$ cat src/rtl/adt7420_i2c_target.sv
`timescale 1ns/1ps
// -----------------------------------------------------------------------------
// adt7420_i2c_target
//   I2C target that mimics the register map of an ADT7420 temperature sensor.
//   SCL and SDA are oversampled by the system clock; no clock stretching.
//
//   Register map (8-bit auto-incrementing pointer, wraps 0xFF -> 0x00):
//     0x00 temperature MSB (shadow[15:8])   0x01 temperature LSB (shadow[7:0])
//     0x02 status (always 0x00)             0x03 config (read/write)
//     0x0B device ID (DEV_ID, only with ADT7420_ID_REG_EN defined)
//     all other addresses read 0x00, writes are discarded
//
//   Build option: define ADT7420_ID_REG_EN to make register 0x0B return DEV_ID.
//
//   Ports
//     clk        system clock, rising edge
//     rst_n      asynchronous active-low reset
//     scl_i      raw SCL pin level
//     sda_i      raw SDA pin level
//     sda_oe     1 = pull SDA low, 0 = release (open drain)
//     temp_in    temperature word, captured at the start of each read
//     config_out config register contents
//     busy       high from an address match until the next START or STOP
//     rd_strobe  one-clk pulse per read byte the controller ACKs
// -----------------------------------------------------------------------------
module adt7420_i2c_target #(
    parameter logic [6:0] I2C_ADDR = 7'h4B,
    parameter logic [7:0] DEV_ID   = 8'hCB
) (
    input  logic        clk,
    input  logic        rst_n,
    input  logic        scl_i,
    input  logic        sda_i,
    output logic        sda_oe,
    input  logic [15:0] temp_in,
    output logic [7:0]  config_out,
    output logic        busy,
    output logic        rd_strobe
);

`ifdef ADT7420_ID_REG_EN
    localparam logic [7:0] ID_RD = DEV_ID;
`else
    // ID register disabled: 0x0B reads like unmapped space.
    localparam logic [7:0] ID_RD = DEV_ID & 8'h00;
`endif

    typedef enum logic [3:0] {
        IDLE, ADDR, ADDR_ACK, PTR, PTR_ACK, WR_DATA, WR_ACK, RD_DATA, RD_ACK, WAIT_STOP
    } state_t;

    // ---------------------------------------------------------------- sync
    // Two synchronizer flops plus one history flop per line; preset high so
    // an idle bus produces no events coming out of reset.
    logic [1:0] scl_sync_q, sda_sync_q;
    logic       scl_d_q, sda_d_q;

    always_ff @(posedge clk or negedge rst_n) begin
        if (!rst_n) begin
            scl_sync_q <= 2'b11;
            sda_sync_q <= 2'b11;
            scl_d_q    <= 1'b1;
            sda_d_q    <= 1'b1;
        end else begin
            scl_sync_q <= {scl_sync_q[0], scl_i};
            sda_sync_q <= {sda_sync_q[0], sda_i};
            scl_d_q    <= scl_sync_q[1];
            sda_d_q    <= sda_sync_q[1];
        end
    end

    logic scl_f, sda_f, scl_rise, scl_fall, start_det, stop_det;
    assign scl_f     = scl_sync_q[1];
    assign sda_f     = sda_sync_q[1];
    assign scl_rise  =  scl_f & ~scl_d_q;
    assign scl_fall  = ~scl_f &  scl_d_q;
    // SDA may only move with SCL high to signal START/STOP; require SCL high
    // on both samples so an SCL edge coinciding with SDA is not misread.
    assign start_det = scl_f & scl_d_q &  sda_d_q & ~sda_f;
    assign stop_det  = scl_f & scl_d_q & ~sda_d_q &  sda_f;

    // ---------------------------------------------------------------- state
    state_t      state_q;
    logic [3:0]  cnt_q;      // SCL rises seen in the current byte
    logic [7:0]  sr_q;       // receive shift register
    logic [7:0]  tx_q;       // remaining transmit bits, MSB next
    logic [7:0]  ptr_q;
    logic [7:0]  cfg_q;
    logic [15:0] shadow_q;
    logic        rw_q;
    logic        ack_q;      // controller ACKed the last read byte
    logic        sda_oe_q;
    logic        busy_q;
    logic        rd_strobe_q;

    function automatic logic [7:0] rd_byte(input logic [7:0]  p,
                                           input logic [15:0] shd,
                                           input logic [7:0]  cfg);
        case (p)
            8'h00:   rd_byte = shd[15:8];
            8'h01:   rd_byte = shd[7:0];
            8'h03:   rd_byte = cfg;
            8'h0B:   rd_byte = ID_RD;
            default: rd_byte = 8'h00;
        endcase
    endfunction

    // First byte of a read is taken from temp_in directly because the shadow
    // is being loaded on the same edge; later bytes come from the shadow.
    logic [7:0] first_byte, next_byte;
    logic       byte_done;
    assign first_byte = rd_byte(ptr_q, temp_in,  cfg_q);
    assign next_byte  = rd_byte(ptr_q, shadow_q, cfg_q);
    assign byte_done  = scl_fall && (cnt_q == 4'd8);

    always_ff @(posedge clk or negedge rst_n) begin
        if (!rst_n) begin
            state_q     <= IDLE;
            cnt_q       <= 4'd0;
            sr_q        <= 8'h00;
            tx_q        <= 8'h00;
            ptr_q       <= 8'h00;
            cfg_q       <= 8'h00;
            shadow_q    <= 16'h0000;
            rw_q        <= 1'b0;
            ack_q       <= 1'b0;
            sda_oe_q    <= 1'b0;
            busy_q      <= 1'b0;
            rd_strobe_q <= 1'b0;
        end else begin
            rd_strobe_q <= 1'b0;
            if (start_det) begin
                state_q  <= ADDR;
                cnt_q    <= 4'd0;
                sda_oe_q <= 1'b0;
                busy_q   <= 1'b0;
            end else if (stop_det) begin
                state_q  <= IDLE;
                sda_oe_q <= 1'b0;
                busy_q   <= 1'b0;
            end else begin
                // Bit sampling is common to all byte states; counter stops at 8
                // so the ACK clock never disturbs a finished byte.
                if (scl_rise && cnt_q != 4'd8) begin
                    sr_q  <= {sr_q[6:0], sda_f};
                    cnt_q <= cnt_q + 4'd1;
                end
                case (state_q)
                    ADDR: if (byte_done) begin
                        if (sr_q[7:1] == I2C_ADDR) begin
                            state_q  <= ADDR_ACK;
                            rw_q     <= sr_q[0];
                            sda_oe_q <= 1'b1;
                            busy_q   <= 1'b1;
                        end else begin
                            state_q  <= WAIT_STOP;
                            sda_oe_q <= 1'b0;
                        end
                    end
                    ADDR_ACK: if (scl_fall) begin
                        cnt_q <= 4'd0;
                        if (rw_q) begin
                            state_q  <= RD_DATA;
                            shadow_q <= temp_in;
                            sda_oe_q <= ~first_byte[7];
                            tx_q     <= {first_byte[6:0], 1'b0};
                        end else begin
                            state_q  <= PTR;
                            sda_oe_q <= 1'b0;
                        end
                    end
                    PTR: if (byte_done) begin
                        state_q  <= PTR_ACK;
                        ptr_q    <= sr_q;
                        sda_oe_q <= 1'b1;
                    end
                    WR_DATA: if (byte_done) begin
                        state_q  <= WR_ACK;
                        if (ptr_q == 8'h03) cfg_q <= sr_q;
                        ptr_q    <= ptr_q + 8'd1;
                        sda_oe_q <= 1'b1;
                    end
                    PTR_ACK, WR_ACK: if (scl_fall) begin
                        state_q  <= WR_DATA;
                        cnt_q    <= 4'd0;
                        sda_oe_q <= 1'b0;
                    end
                    RD_DATA: if (scl_fall) begin
                        if (cnt_q == 4'd8) begin
                            state_q  <= RD_ACK;
                            sda_oe_q <= 1'b0;
                        end else begin
                            sda_oe_q <= ~tx_q[7];
                            tx_q     <= {tx_q[6:0], 1'b0};
                        end
                    end
                    RD_ACK: begin
                        if (scl_rise) begin
                            ack_q <= ~sda_f;
                            if (!sda_f) begin
                                rd_strobe_q <= 1'b1;
                                ptr_q       <= ptr_q + 8'd1;
                            end
                        end else if (scl_fall) begin
                            if (ack_q) begin
                                // ptr_q already advanced on the ACK rise
                                state_q  <= RD_DATA;
                                cnt_q    <= 4'd0;
                                sda_oe_q <= ~next_byte[7];
                                tx_q     <= {next_byte[6:0], 1'b0};
                            end else begin
                                state_q  <= WAIT_STOP;
                                sda_oe_q <= 1'b0;
                            end
                        end
                    end
                    default: ;
                endcase
            end
        end
    end

    assign sda_oe     = sda_oe_q;
    assign config_out = cfg_q;
    assign busy       = busy_q;
    assign rd_strobe  = rd_strobe_q;

endmodule
$ cat config.mk
export PLATFORM = ihp-sg13g2
export DESIGN_NAME = adt7420_i2c_target
export DESIGN_NICKNAME = d
export VERILOG_FILES = /design/src/rtl/adt7420_i2c_target.sv
export SDC_FILE = /design/constraint.sdc
export NUM_CORES = 1
export LEC_CHECK = 0
export ABC_AREA = 1
export BUFFER_PORTS_ARGS = -buffer_cell sg13g2_buf_2
export CAP_MARGIN = 20
export CORE_AREA = 22 22 131 134
export DETAILED_ROUTE_END_ITERATION = 8
export DIE_AREA = 0 0 153 156
export PLACE_DENSITY = 0.85
export SYNTH_ARGS = -nofsm -noshare
export SYNTH_HDL_FRONTEND = slang
export SYNTH_SLANG_ARGS = --single-unit
$ cat constraint.sdc
create_clock -name clk -period 3 [get_ports clk]
set_clock_uncertainty 0.05 [all_clocks]
set_input_delay 0.15 -clock clk [delete_from_list [all_inputs] [get_ports clk]]
set_output_delay 0.15 -clock clk [all_outputs]
set_load 0.01 [all_outputs]
* Word-level counts from Yosys, hierarchy flattened
Cells that the tools add are included.
** Cells by class
- Shift-type cells :: 0
- Equality and inequality tests :: 35
- Reductions and logical operators :: 23
- Bitwise gates (word level) :: 16
- Magnitude comparators :: 0
- Muxes and demuxes :: 62
- Div/mod/pow operators :: 0
- Multipliers :: 0
- $add $sub $neg :: 2
** Operator list (number)
- case mux 8 bit (3 select lines) :: 4
- two-way mux 8 bit :: 11
- two-way mux 4 bit :: 20
- != test 4 bit (second input constant) :: 10
- case mux 4 bit (7 select lines) :: 1
- != test 2 bit (second input constant) :: 12
- two-way mux 1 bit :: 23
- AND reduction 10 bit :: 2
- equality test 4 x 3 -> 1 bit (second input constant) :: 4
- AND reduction 5 bit :: 3
- nonzero test 3 bit :: 5
- NOT 1 bit :: 9
- nonzero test 9 bit :: 1
- adder 8 x 1 -> 8 bit (second input constant) :: 1
- equality test 4 x 2 -> 1 bit (second input constant) :: 2
- equality test 4 bit (second input constant) :: 2
- equality test 8 x 1 -> 1 bit (second input constant) :: 1
- equality test 8 x 2 -> 1 bit (second input constant) :: 1
- logical NOT 8 bit :: 1
- case mux 4 bit (2 select lines) :: 1
- AND reduction 8 bit :: 1
- nonzero test 8 bit :: 1
- bitwise AND 1 bit :: 7
- equality test 7 bit (second input constant) :: 1
- 11 further kinds :: 14
** Storage, ports and cells
- Output and inout port bits :: 11
- Latch bits :: 0
- Input port bits :: 20
- Memory bits (writable) :: 0
- Flip-flop bits (word level) :: 67
- Memory bits (read-only) :: 0
- Memories kept :: 0
- Word-level logic and storage cells :: 154

* Longest topological paths before layout
Gate-level depths: netlist of the first run.
- Word-level depth :: 10
- Mapped depth :: 12
- Gate-level depth less buffers :: 12

* Least setup slack after synthesis of the first run
OpenSTA, ideal clock, no wires.
- Kind :: reg2reg
- From :: register scl_sync_q[1]
- To :: register state_q[1]
- Period minus slack after synthesis :: 1.123 ns
- Stages on the path, launching flop included :: 11
- Arrival time :: 0.955 ns
- Required time :: 2.832 ns
- Buffers on the path :: 0
- Setup slack :: 1.877 ns
- Setup time :: 0.118 ns
- Cells stage by stage :: dfrbpq_1 -> inv_4 -> nor2_2 -> nand3_1 -> nand2_1 -> nand2_2 -> nor2_2 -> nand3_1 -> inv_2 -> nand2_1 -> nand2_1
** On the way
- Word-level cells in the longest chain between the ends :: 5
- Elaborated cells on any way between the ends :: 22
- Those cells by class :: eq/ne: 9; mux: 2; bitwise: 8; reduce/logical: 3
** RTL lines
- from (decl) :: line 55 : logic [1:0] scl_sync_q, sda_sync_q;
- from (signal assigned) :: line 65 : scl_sync_q <= {scl_sync_q[0], scl_i};
- bitwise AND 1 bit or NOT 1 bit (tied branches) :: line 79, 80, 76
- bitwise AND 1 bit (on tied branches) :: line 79, 76, 80
- bitwise AND 1 bit, or another cell as far along :: line 79 : assign start_det = scl_f & scl_d_q & sda_d_q & ~sda_f;
- nonzero test 9 bit (no source line), or another cell as far along
- AND reduction 10 bit (no source line) or two-way mux 4 bit (tied branches)
- to (signal assigned) :: line 118 : state_q <= IDLE;
- to (signal assigned) :: line 133 : state_q <= ADDR;
- to (signal assigned) :: line 138 : state_q <= IDLE;
- to (decl) :: line 83 : state_t state_q;
Parallel ways exist; a longest one is shown, timed or not.
A chain may end at the register's enable or synchronous reset.

* Worst setup path after layout of the first run
- From :: register ptr_q[2]
- To :: register cfg_q[0], in the netlist config_out[0]
** On the way
- Word-level cells in the longest chain between the ends :: 2
** RTL lines
- from (decl) :: line 87 : logic [7:0] ptr_q;
- from (signal assigned) :: line 174 : ptr_q <= sr_q;
- from (signal assigned) :: line 180 : ptr_q <= ptr_q + 8'd1;
- from (signal assigned) :: line 202 : ptr_q <= ptr_q + 8'd1;
- equality test 8 x 2 -> 1 bit :: line 179 : if (ptr_q == 8'h03) cfg_q <= sr_q;
- AND reduction 5 bit (no source line)
- to (signal assigned) :: line 179
- to (decl) :: line 88 : logic [7:0] cfg_q;
Every way passes these cells.

==> summary.txt, run 1 <==
# IOs - 31
multiplexer share of the synthesized area - 5.382%
run status - finished with violations
post-route fraction of the period consumed by the critical path - 55.11%
net switching fraction of the power - 28.49%
cell depth of the worst hold path - 0
Crit. path cell count - 9
routed length per placed instance - 23.92 um
Fin Setup TNS - 0 ps
fin area - 0.007528 mm^2
ratio of total power to cell area - 397.3 mW/mm^2
total power draw - 2.991 mW
portion of total power attributed to sequential cells - 51.7%
die height - 156 um
cell type group with the largest total delay on the critical path - simple AND/OR/NAND/NOR gates
post-synth top area share - 50.48%
source of the worst hold timing path - scl_sync_q[0]$_DFF_PN1_
r2r endpoint - config_out[0]$_DFFE_PN0P_
synthesized area - 0.006405 mm^2
fraction of the mapped netlist area in compound gates - 6.714%
antenna viol nets, final - 0
most common cell after layout, fill and taps aside - nand2_1
Die W - 153 um
Worst-Skew Late Latency - 340 ps
last weighted congestion value of the routability-driven placer - 0.4863
number of buffers added by the clock tree synthesis step - 17
Filler cells - 590
WHS Endpoint - scl_sync_q[1]$_DFF_PN1_
post-synthesis cell count - 434
# rows - 29
Internal Power - 2.138 mW
cell breakdown of the critical path - nor2_1, nand2_1, nor2_2, nand2_1, inv_1, nand4_1, buf_1, nand2_1, o21ai_1
most used cells in the layout excluding fill and tap cells - nand2_1, dfrbpq_1, nand3_1
final wirelength - 12630 um
total of buffers placed on input and output ports - 30
Std-Cell Core Area - 0.01189 mm^2
max incr delay on CP - 380 ps
reg-to-reg startpoint - ptr_q[2]$_DFFE_PN0P_
library cell used as clock root buffer - buf_4
post-synthesis xor/xnor area fraction - 0.9065%
count of pins over their slew limit - 0
violation count after the first detailed-route iteration - 232
H-tree depth - 4
number of nets in the synthesized netlist - 454
Crit path buffers/inverters - 2
detailed-route via count - 3276
slowest stage cell, crit path - nand4_1
synth warn - 1
timing-limited maximum frequency - 0.6049 GHz
post-synthesis share of cell area spent on and, or, nand and nor gates - 30.71%
minimum period implied by the final worst setup slack - 1653 ps
Resized Gates After CTS - 0
area delta synth->final - 17.54%
first-pass GRT wire length - 20580 um
worst-path maximum fanout - 8
Net Switching - 851.9 uW
share of the yosys chip area belonging to registers - 50.48%
worst voltage drop across the vdd grid - 3733 uV
Cell Area, Placed - 0.006750 mm^2
TritonCTS clock tree - done
type of the worst min-delay path - flop to flop
sort of element at the end of the critical path - flop
Final setup violation count - 0
final net count - 536
max-fanout violation count - 1
via count of the first global-routing pass - 3256
Post-CTS Setup Bufs - 0
mean instance size in the synthesized netlist - 14.76 um^2
GR Util All Layers - 7.685%
clock sink count - 66
Cell variety after synth - 26
kind of launch point of the worst setup path - flop
unrepaired setup endpoints after global routing - false
clock edge transition at the registers on the reported setup and hold paths - 30 ps
tap cell count - 0
dominant combinational cell family by area after synthesis - simple AND/OR/NAND/NOR gates
floorplan die area - 0.02387 mm^2
R2R depth - 9
largest net degree at the start of global routing - 17
synthesis-stage register bit count - 66
actual slew at the worst max-slew pin - 458.2 ps
clock power share - 22.8%
number of antenna cells inserted - 0
number of antenna violations at the first check in global routing - 0
CP Data Required Time - 3160 ps
combinational share of power - 25.5%
top cells by area in the synthesized netlist - dfrbpq_1, nand2_1, nand3_1
first drt pass iteration count - 5
effective utilization at floorplan - 53.86%
proportion of layout cells with a drive suffix above 1 - 13.07%
clk buf depth - 2
final hold violation count - 0
number of buffers inserted by hold repair at cts - 19
DRC - 0
Critical Setup Path Class - flop to flop
cell leakage power - 324.2 nW
max cap viols - 0
library cell appearing most often on the critical path - nand2_1
most area-hungry cell type in the Yosys netlist - dfrbpq_1
Relative slew margins - 81.73%
data arrival at the endpoint of the critical path - 1810 ps
failing checks - max-fanout violations
post-detailed-placement half-perimeter wirelength - 9089 um
register-to-register setup slack - 1350 ps
number of vias per cell after detailed routing - 6.205
total congestion overflow - 0
cells in the mapped netlist, drive strengths merged:
cell type and n:
a21oi 20, dfrbpq 66, xnor2 2, mux2 19
a21o 1, nor3 3, nand2 119, nand3b 2
and2 2, buf 11, nand3 52, nor2 48
xor2 2, nor2b 10, o21ai 26, nand2b 3
inv 44, nand4 4
layer usage:
layer / GRT usage [%] / vias to the layer above / routed length, um
Metal5: 0 / - / 37
Metal4: 0.2360 / 7 / 780
Metal3: 10.76 / 133 / 5137
Metal2: 21.20 / 1501 / 6674
Metal1: - / 1635 / -
flip-flops by register name, indices dropped and copies added (netlist names), 2 cells and up:
| register | flops |
|---|---|
| shadow_q | 16 |
| config_out | 8 |
| ptr_q | 8 |
| sr_q | 8 |
| tx_q | 7 |
| cnt_q | 4 |
| state_q | 4 |
| scl_sync_q | 2 |
| sda_sync_q | 2 |
cell families (layout without fill, tap and decap cells):
group	Yosys count	after routing
compound gates	47	47
xor+xnor	4	4
simple gates	243	243
mux	19	19
flops	66	66
buf+inv	55	149
power by group through the flow:
stage          logic (mW)  clock network (mW)  registers [mW]
2_1_floorplan       0.551                   0            1.53
3_3_place_gp        0.685                   0            1.55
3_5_place_dp        0.711                   0            1.56
4_1_cts             0.742               0.693            1.54
5_1_grt             0.850               0.729            1.56
6_report            0.763               0.682            1.55
area by class of cell:
type | instances | area, um^2 | area share [%]
Clock inverter | 14 | 76.20 | 1.012
Timing Repair Buffer | 74 | 763.9 | 10.15
Clock buffer | 17 | 391.9 | 5.206
Inverter | 44 | 263.1 | 3.495
Multi-Input combinational cell | 313 | 2800 | 37.19
Sequential cell | 66 | 3233 | 42.95
stage by stage:
stage	hold slack [ps]	setup slack, ps	instances	utilization, %
floorplan	133.6	1877	434	-
global placement	133.9	1544	478	56.76
detailed placement	134.2	1420	478	56.76
CTS	143.3	1404	528	63.30
global route	143.3	1219	528	63.30
finish	142.0	1347	528	63.30
worst max-delay path by stage:
stage | start | end | slack (ps)
after CTS | ptr_q[2]$_DFFE_PN0P_ | config_out[0]$_DFFE_PN0P_ | 1400
after global routing | ptr_q[2]$_DFFE_PN0P_ | config_out[0]$_DFFE_PN0P_ | 1220
after detailed placement | ptr_q[2]$_DFFE_PN0P_ | config_out[0]$_DFFE_PN0P_ | 1420
after floorplan | scl_sync_q[1]$_DFF_PN1_ | state_q[1]$_DFFE_PN0P_ | 1880
final | ptr_q[2]$_DFFE_PN0P_ | config_out[0]$_DFFE_PN0P_ | 1350
after global placement | ptr_q[6]$_DFFE_PN0P_ | config_out[3]$_DFFE_PN0P_ | 1540
No activity file was read; power rests on OpenSTA's default activity.
==> inputs of run 2 (changes only) <==
- CORE_AREA: 22 22 131 134 -> 22 22 132 135
- DIE_AREA: 0 0 153 156 -> 0 0 154 157
- PLACE_DENSITY: 0.85 -> 0.87
- clock period: 3 -> 1.5 ns (I/O delays scaled with it)
==> summary.txt, run 2 (synthesis gave the netlist of run 1 again) <==
failing checks - max-fanout violations
cell breakdown of the critical path - nor2_1, nand3_1, inv_1, nor2_1, nor2_2, nand2_2, nor2b_1, nand2_1, nor2_1, nor2_1
routed length per placed instance - 23.26 um
most common cell after layout, fill and taps aside - nand2_1
clock sink count - 66
number of vias per cell after detailed routing - 6.126
clock edge transition at the registers on the reported setup and hold paths - 30 ps
effective utilization at floorplan - 53.15%
cell leakage power - 324.8 nW
Relative slew margins - 88.82%
tap cell count - 0
timing-limited maximum frequency - 0.7138 GHz
GR Util All Layers - 7.225%
antenna viol nets, final - 0
first drt pass iteration count - 4
number of buffers added by the clock tree synthesis step - 17
register containing the most flip-flops in the final layout - shadow_q
final wirelength - 12560 um
Worst-Skew Late Latency - 330 ps
minimum period implied by the final worst setup slack - 1401 ps
# rows - 29
H-tree depth - 4
floorplan die area - 0.02418 mm^2
actual slew at the worst max-slew pin - 280.3 ps
TritonCTS clock tree - done
unrepaired setup endpoints after global routing - true
post-detailed-placement half-perimeter wirelength - 9363 um
max incr delay on CP - 220 ps
max cap viols - 0
final hold violation count - 0
total of buffers placed on input and output ports - 30
first-pass GRT wire length - 19930 um
slowest stage cell, crit path - dfrbpq_1
detailed-route via count - 3308
area delta synth->final - 19.32%
Std-Cell Core Area - 0.01205 mm^2
number of standard cells in the layout, taps in and fillers out - 540
total congestion overflow - 0
number of antenna violations at the first check in global routing - 0
violation count after the first detailed-route iteration - 204
Critical Setup Path Class - flop to flop
Die W - 154 um
die height - 157 um
post-route fraction of the period consumed by the critical path - 93.40%
library cell used as clock root buffer - buf_4
proportion of layout cells with a drive suffix above 1 - 14.26%
total power draw - 6.027 mW
wire length on Metal2 - 6432 um
worst voltage drop across the vdd grid - 10120 uV
Final setup violation count - 0
sort of element at the end of the critical path - flop
Metal4 wire length - 740 um
largest net degree at the start of global routing - 17
post-place setup slack - -11.76 ps
run status - finished with violations
library cell appearing most often on the critical path - nor2_1
number of antenna cells inserted - 0
clk buf depth - 2
via count of the first global-routing pass - 3173
last weighted congestion value of the routability-driven placer - 0.5352
type of the worst min-delay path - flop to flop
ratio of total power to cell area - 788.7 mW/mm^2
worst-path maximum fanout - 7
worst hold slack - 139.6 ps
Final Worst Setup Slack - 98.96 ps
number of flip-flops in the largest register - 16
most used cells in the layout excluding fill and tap cells - nand2_1, dfrbpq_1, nand3_1
DRC - 0
max-fanout violation count - 1
count of pins over their slew limit - 0
final net count - 548
kind of launch point of the worst setup path - flop
data arrival at the endpoint of the critical path - 1560 ps
CP Data Required Time - 1660 ps
# IOs - 31
Util after Layout - 63.42%
Placed Cells - 482
Metal3 wirelength from detailed routing - 5315 um
## run 2: cell count changes in the layout (fill, tap and decap cells not counted), sizes merged
cell	before	now
buf	72	84
## run 2: cell type report
cell class	instances	area [um^2]
clock buffers	17	391.9
clock inverters	14	76.20
flip-flops and latches	66	3233
inverters	44	263.1
multi-input cells	313	2803
fillers	609	4407
repair buffers	86	874.5
## run 2: what timing repair did
action / in CTS / in global routing
hold endpoints to repair: 23 / 0
gates cloned: 0 / 0
hold buffers: 19 / 0
setup buffers: 0 / 8
pin swaps: 0 / 2
resized for setup: 1 / 2
endpoints found under the setup margin: 4 / 19
## run 2: routing by layer
| metal | part of all wire [%] | vias up | GRT usage [%] |
|---|---|---|---|
| Metal4 | 5.9 | 7 | 0.1953 |
| Metal2 | 51 | 1525 | 18.55 |
| Metal1 | - | 1656 | - |
| Metal3 | 42 | 120 | 11.14 |
| Metal5 | 0.58 | - | 0 |
## run 2: path summary, 6_finish.rpt
path	start	depth (start not counted)	slack, ps	to
min	scl_sync_q[0]$_DFF_PN1_	0	140	scl_sync_q[1]$_DFF_PN1_
min reg2reg	scl_sync_q[0]$_DFF_PN1_	0	140	scl_sync_q[1]$_DFF_PN1_
max	state_q[3]$_DFFE_PN0P_	10	100	tx_q[3]$_DFFE_PN0P_
max reg2reg	state_q[3]$_DFFE_PN0P_	10	100	tx_q[3]$_DFFE_PN0P_
max in group asynchronous	rst_n	4	600	sda_oe$_DFFE_PN0P_
min in group asynchronous	rst_n	2	300	ptr_q[6]$_DFFE_PN0P_
## run 2: through the flow
stage	cell area, um^2	TNS [ps]
2_1_floorplan	6405	0
3_3_place_gp	6784	0
3_5_place_dp	6784	-11.76
4_1_cts	7564	0
5_1_grt	7642	-8.194
6_report	7642	0
## run 2: worst max-delay path, delay by kind of cell (launching register included)
kind	cells	cell delay [ps]
flip-flops	1	220
AND/OR/NAND/NOR	9	890
buffers and inverters	1	110
## run 2: power breakdown
group | switching [mW] | internal [mW] | total [mW]
Combinational | 1.01 | 0.586 | 1.59
Clock | 0.517 | 0.830 | 1.35
Sequential | 0.177 | 2.91 | 3.09
Total | 1.70 | 4.33 | 6.03
==> inputs of run 3 (changes only) <==
- ABC_AREA: 1 -> default
- CORE_AREA: 22 22 132 135 -> 22 22 137 140
- DIE_AREA: 0 0 154 157 -> 0 0 159 162
- PLACE_DENSITY: 0.87 -> 0.85
==> summary.txt, run 3 <==
Cell Area, Placed - 0.007132 mm^2
WHS Endpoint - sda_sync_q[1]$_DFF_PN1_
post-synthesis xor/xnor area fraction - 1.252%
Resized Gates After CTS - 0
synthesis-stage register bit count - 66
# IOs - 31
type of the worst min-delay path - flop to flop
cell leakage power - 405.0 nW
top cells by instance count after synthesis - dfrbpq_1, mux2_1, a22oi_1, o21ai_1, inv_1
actual slew at the worst max-slew pin - 448.9 ps
unrepaired setup endpoints after global routing - false
Cell variety after synth - 36
final hold violation count - 0
number of buffers added by the clock tree synthesis step - 17
register-to-register setup slack - 130 ps
floorplan die area - 0.02576 mm^2
most used cells in the layout excluding fill and tap cells - dfrbpq_1, mux2_1, buf_1
synthesized area - 0.006956 mm^2
max-fanout violation count - 1
r2r endpoint - shadow_q[8]$_DFFE_PN0P_
share of the yosys chip area belonging to registers - 46.49%
kind of launch point of the worst setup path - flop
first drt pass iteration count - 4
last weighted congestion value of the routability-driven placer - 0.4892
dominant combinational cell family by area after synthesis - simple AND/OR/NAND/NOR gates
timing-limited maximum frequency - 0.7277 GHz
source of the worst hold timing path - sda_sync_q[0]$_DFF_PN1_
detailed-route via count - 3376
Internal Power - 3.948 mW
synth warn - 1
Crit path buffers/inverters - 2
slowest stage cell, crit path - nand3b_1
library cell used as clock root buffer - buf_4
library cell appearing most often on the critical path - buf_2
final net count - 493
# rows - 31
clock power share - 26.4%
Worst-Skew Late Latency - 340 ps
Final setup violation count - 0
largest net degree at the start of global routing - 17
reg-to-reg startpoint - state_q[3]$_DFFE_PN0P_
data arrival at the endpoint of the critical path - 1540 ps
DRC - 0
routed length per placed instance - 29.08 um
post-synthesis cell count - 390
clock edge transition at the registers on the reported setup and hold paths - 40 ps
number of antenna cells inserted - 0
die height - 162 um
number of vias per cell after detailed routing - 6.961
ratio of total power to cell area - 659.2 mW/mm^2
minimum period implied by the final worst setup slack - 1374 ps
multiplexer share of the synthesized area - 13.57%
Die W - 159 um
Fin Setup TNS - 0 ps
post-detailed-placement half-perimeter wirelength - 9916 um
max cap viols - 0
top cells by area in the synthesized netlist - dfrbpq_1, mux2_1, a22oi_1
via count of the first global-routing pass - 3324
most frequently used flop master after synthesis - dfrbpq_1
post-synthesis share of cell area spent on and, or, nand and nor gates - 17.43%
violation count after the first detailed-route iteration - 245
portion of total power attributed to sequential cells - 53.5%
Util after Layout - 58.85%
Placed Cells - 435
number of standard cells in the layout, taps in and fillers out - 485
first-pass GRT wire length - 22290 um
R2R depth - 5
proportion of layout cells with a drive suffix above 1 - 13.61%
clock sink count - 66
max incr delay on CP - 220 ps
number of flip-flops in the largest register - 16
worst-path maximum fanout - 8
fin area - 0.007911 mm^2
final wirelength - 14100 um
total congestion overflow - 0
cell depth of the worst hold path - 0
H-tree depth - 4
worst hold slack - 142.9 ps
fraction of the mapped netlist area in compound gates - 12.82%
post-route fraction of the period consumed by the critical path - 91.61%
number of antenna violations at the first check in global routing - 0
number of buffers inserted by hold repair at cts - 19
cell breakdown of the critical path - nand3b_1, nor3_1, buf_2, buf_2, mux2_1
number of nets in the synthesized netlist - 410
most common cell after layout, fill and taps aside - dfrbpq_1
top-count cell post-synth - dfrbpq_1
Critical Setup Path Class - flop to flop
sequential cell area - 0.003233 mm^2
run status - finished with violations
area delta synth->final - 13.72%
worst voltage drop across the vdd grid - 5298 uV
TritonCTS clock tree - done
count of pins over their slew limit - 0
Net Switching - 1.267 mW
cell type group with the largest total delay on the critical path - simple AND/OR/NAND/NOR gates
post-synth top area share - 46.49%
Std-Cell Core Area - 0.01344 mm^2
clk buf depth - 2
mean instance size in the synthesized netlist - 17.84 um^2
antenna viol nets, final - 0
tap cell count - 0
net switching fraction of the power - 24.30%
total of buffers placed on input and output ports - 30
combinational share of power - 20.1%
GR Util All Layers - 7.660%
CP Data Required Time - 1660 ps
register containing the most flip-flops in the final layout - shadow_q
most area-hungry cell type in the Yosys netlist - dfrbpq_1
multi-input logic area - 0.003135 mm^2
failing checks - max-fanout violations
Filler cells - 660
Post-CTS Setup Bufs - 0
sort of element at the end of the critical path - flop
Relative slew margins - 82.10%
effective utilization at floorplan - 51.75%
==> run 3: cell count changes in the layout (fill, tap and decap cells not counted), sizes merged, moves of 15 or more <==
cell    delta
nand2b    +16
nor3      +15
nor2      -28
nand2    -108
mux2      +33
nand3     -43
a22oi     +30
inv       -18
==> run 3: area by class of cell <==
| class | instances | area share, % |
|---|---|---|
| Timing Repair Buffer | 96 | 11.79 |
| Clock inverter | 14 | 0.9633 |
| Clock buffer | 17 | 4.954 |
| Sequential cell | 66 | 40.87 |
| Inverter | 26 | 1.789 |
| Multi-Input combinational cell | 266 | 39.63 |
==> run 3: worst max-delay path by stage <==
stage / from / to / slack, ps / cells past startpoint
2_1_floorplan: cnt_q[0]$_DFFE_PN0P_ / tx_q[1]$_DFFE_PN0P_ / 330 / 8
3_3_place_gp: state_q[3]$_DFFE_PN0P_ / shadow_q[2]$_DFFE_PN0P_ / 220 / 5
3_5_place_dp: sr_q[5]$_DFFE_PN0P_ / sda_oe$_DFFE_PN0P_ / 190 / 5
4_1_cts: sr_q[5]$_DFFE_PN0P_ / sda_oe$_DFFE_PN0P_ / 160 / 5
5_1_grt: sr_q[6]$_DFFE_PN0P_ / sda_oe$_DFFE_PN0P_ / 40 / 5
6_report: state_q[3]$_DFFE_PN0P_ / shadow_q[8]$_DFFE_PN0P_ / 130 / 5
==> run 3: power groups by stage <==
stage,combinational [mW],clock (mW),sequential [mW]
floorplan,0.807,0,2.76
global placement,0.956,0,2.80
detailed placement,0.982,0,2.81
CTS,1.02,1.38,2.79
global route,1.13,1.47,2.81
finish,1.05,1.37,2.79
==> run 3: cells by family after synthesis <==
group / Yosys count
XOR/XNOR: 6
multiplexers: 52
flip-flops: 66
AND/OR/NAND/NOR: 124
AO/OA/AOI/OAI: 84
buffers and inverters: 58
==> run 3: metal layers <==
layer / vias to the layer above / track usage, % / wire [um]
Metal5: - / 0 / 7
Metal2: 1574 / 20.42 / 7200
Metal4: 2 / 1.399 / 1400
Metal1: 1613 / - / -
Metal3: 187 / 10.36 / 5495
==> run 3: through the flow <==
stage / worst slack (ps) / power, mW
6_report: 125.8 / 5.215
3_5_place_dp: 185.8 / 3.791
5_1_grt: 35.83 / 5.411
3_3_place_gp: 219.2 / 3.757
4_1_cts: 165.0 / 5.186
2_1_floorplan: 327.0 / 3.563
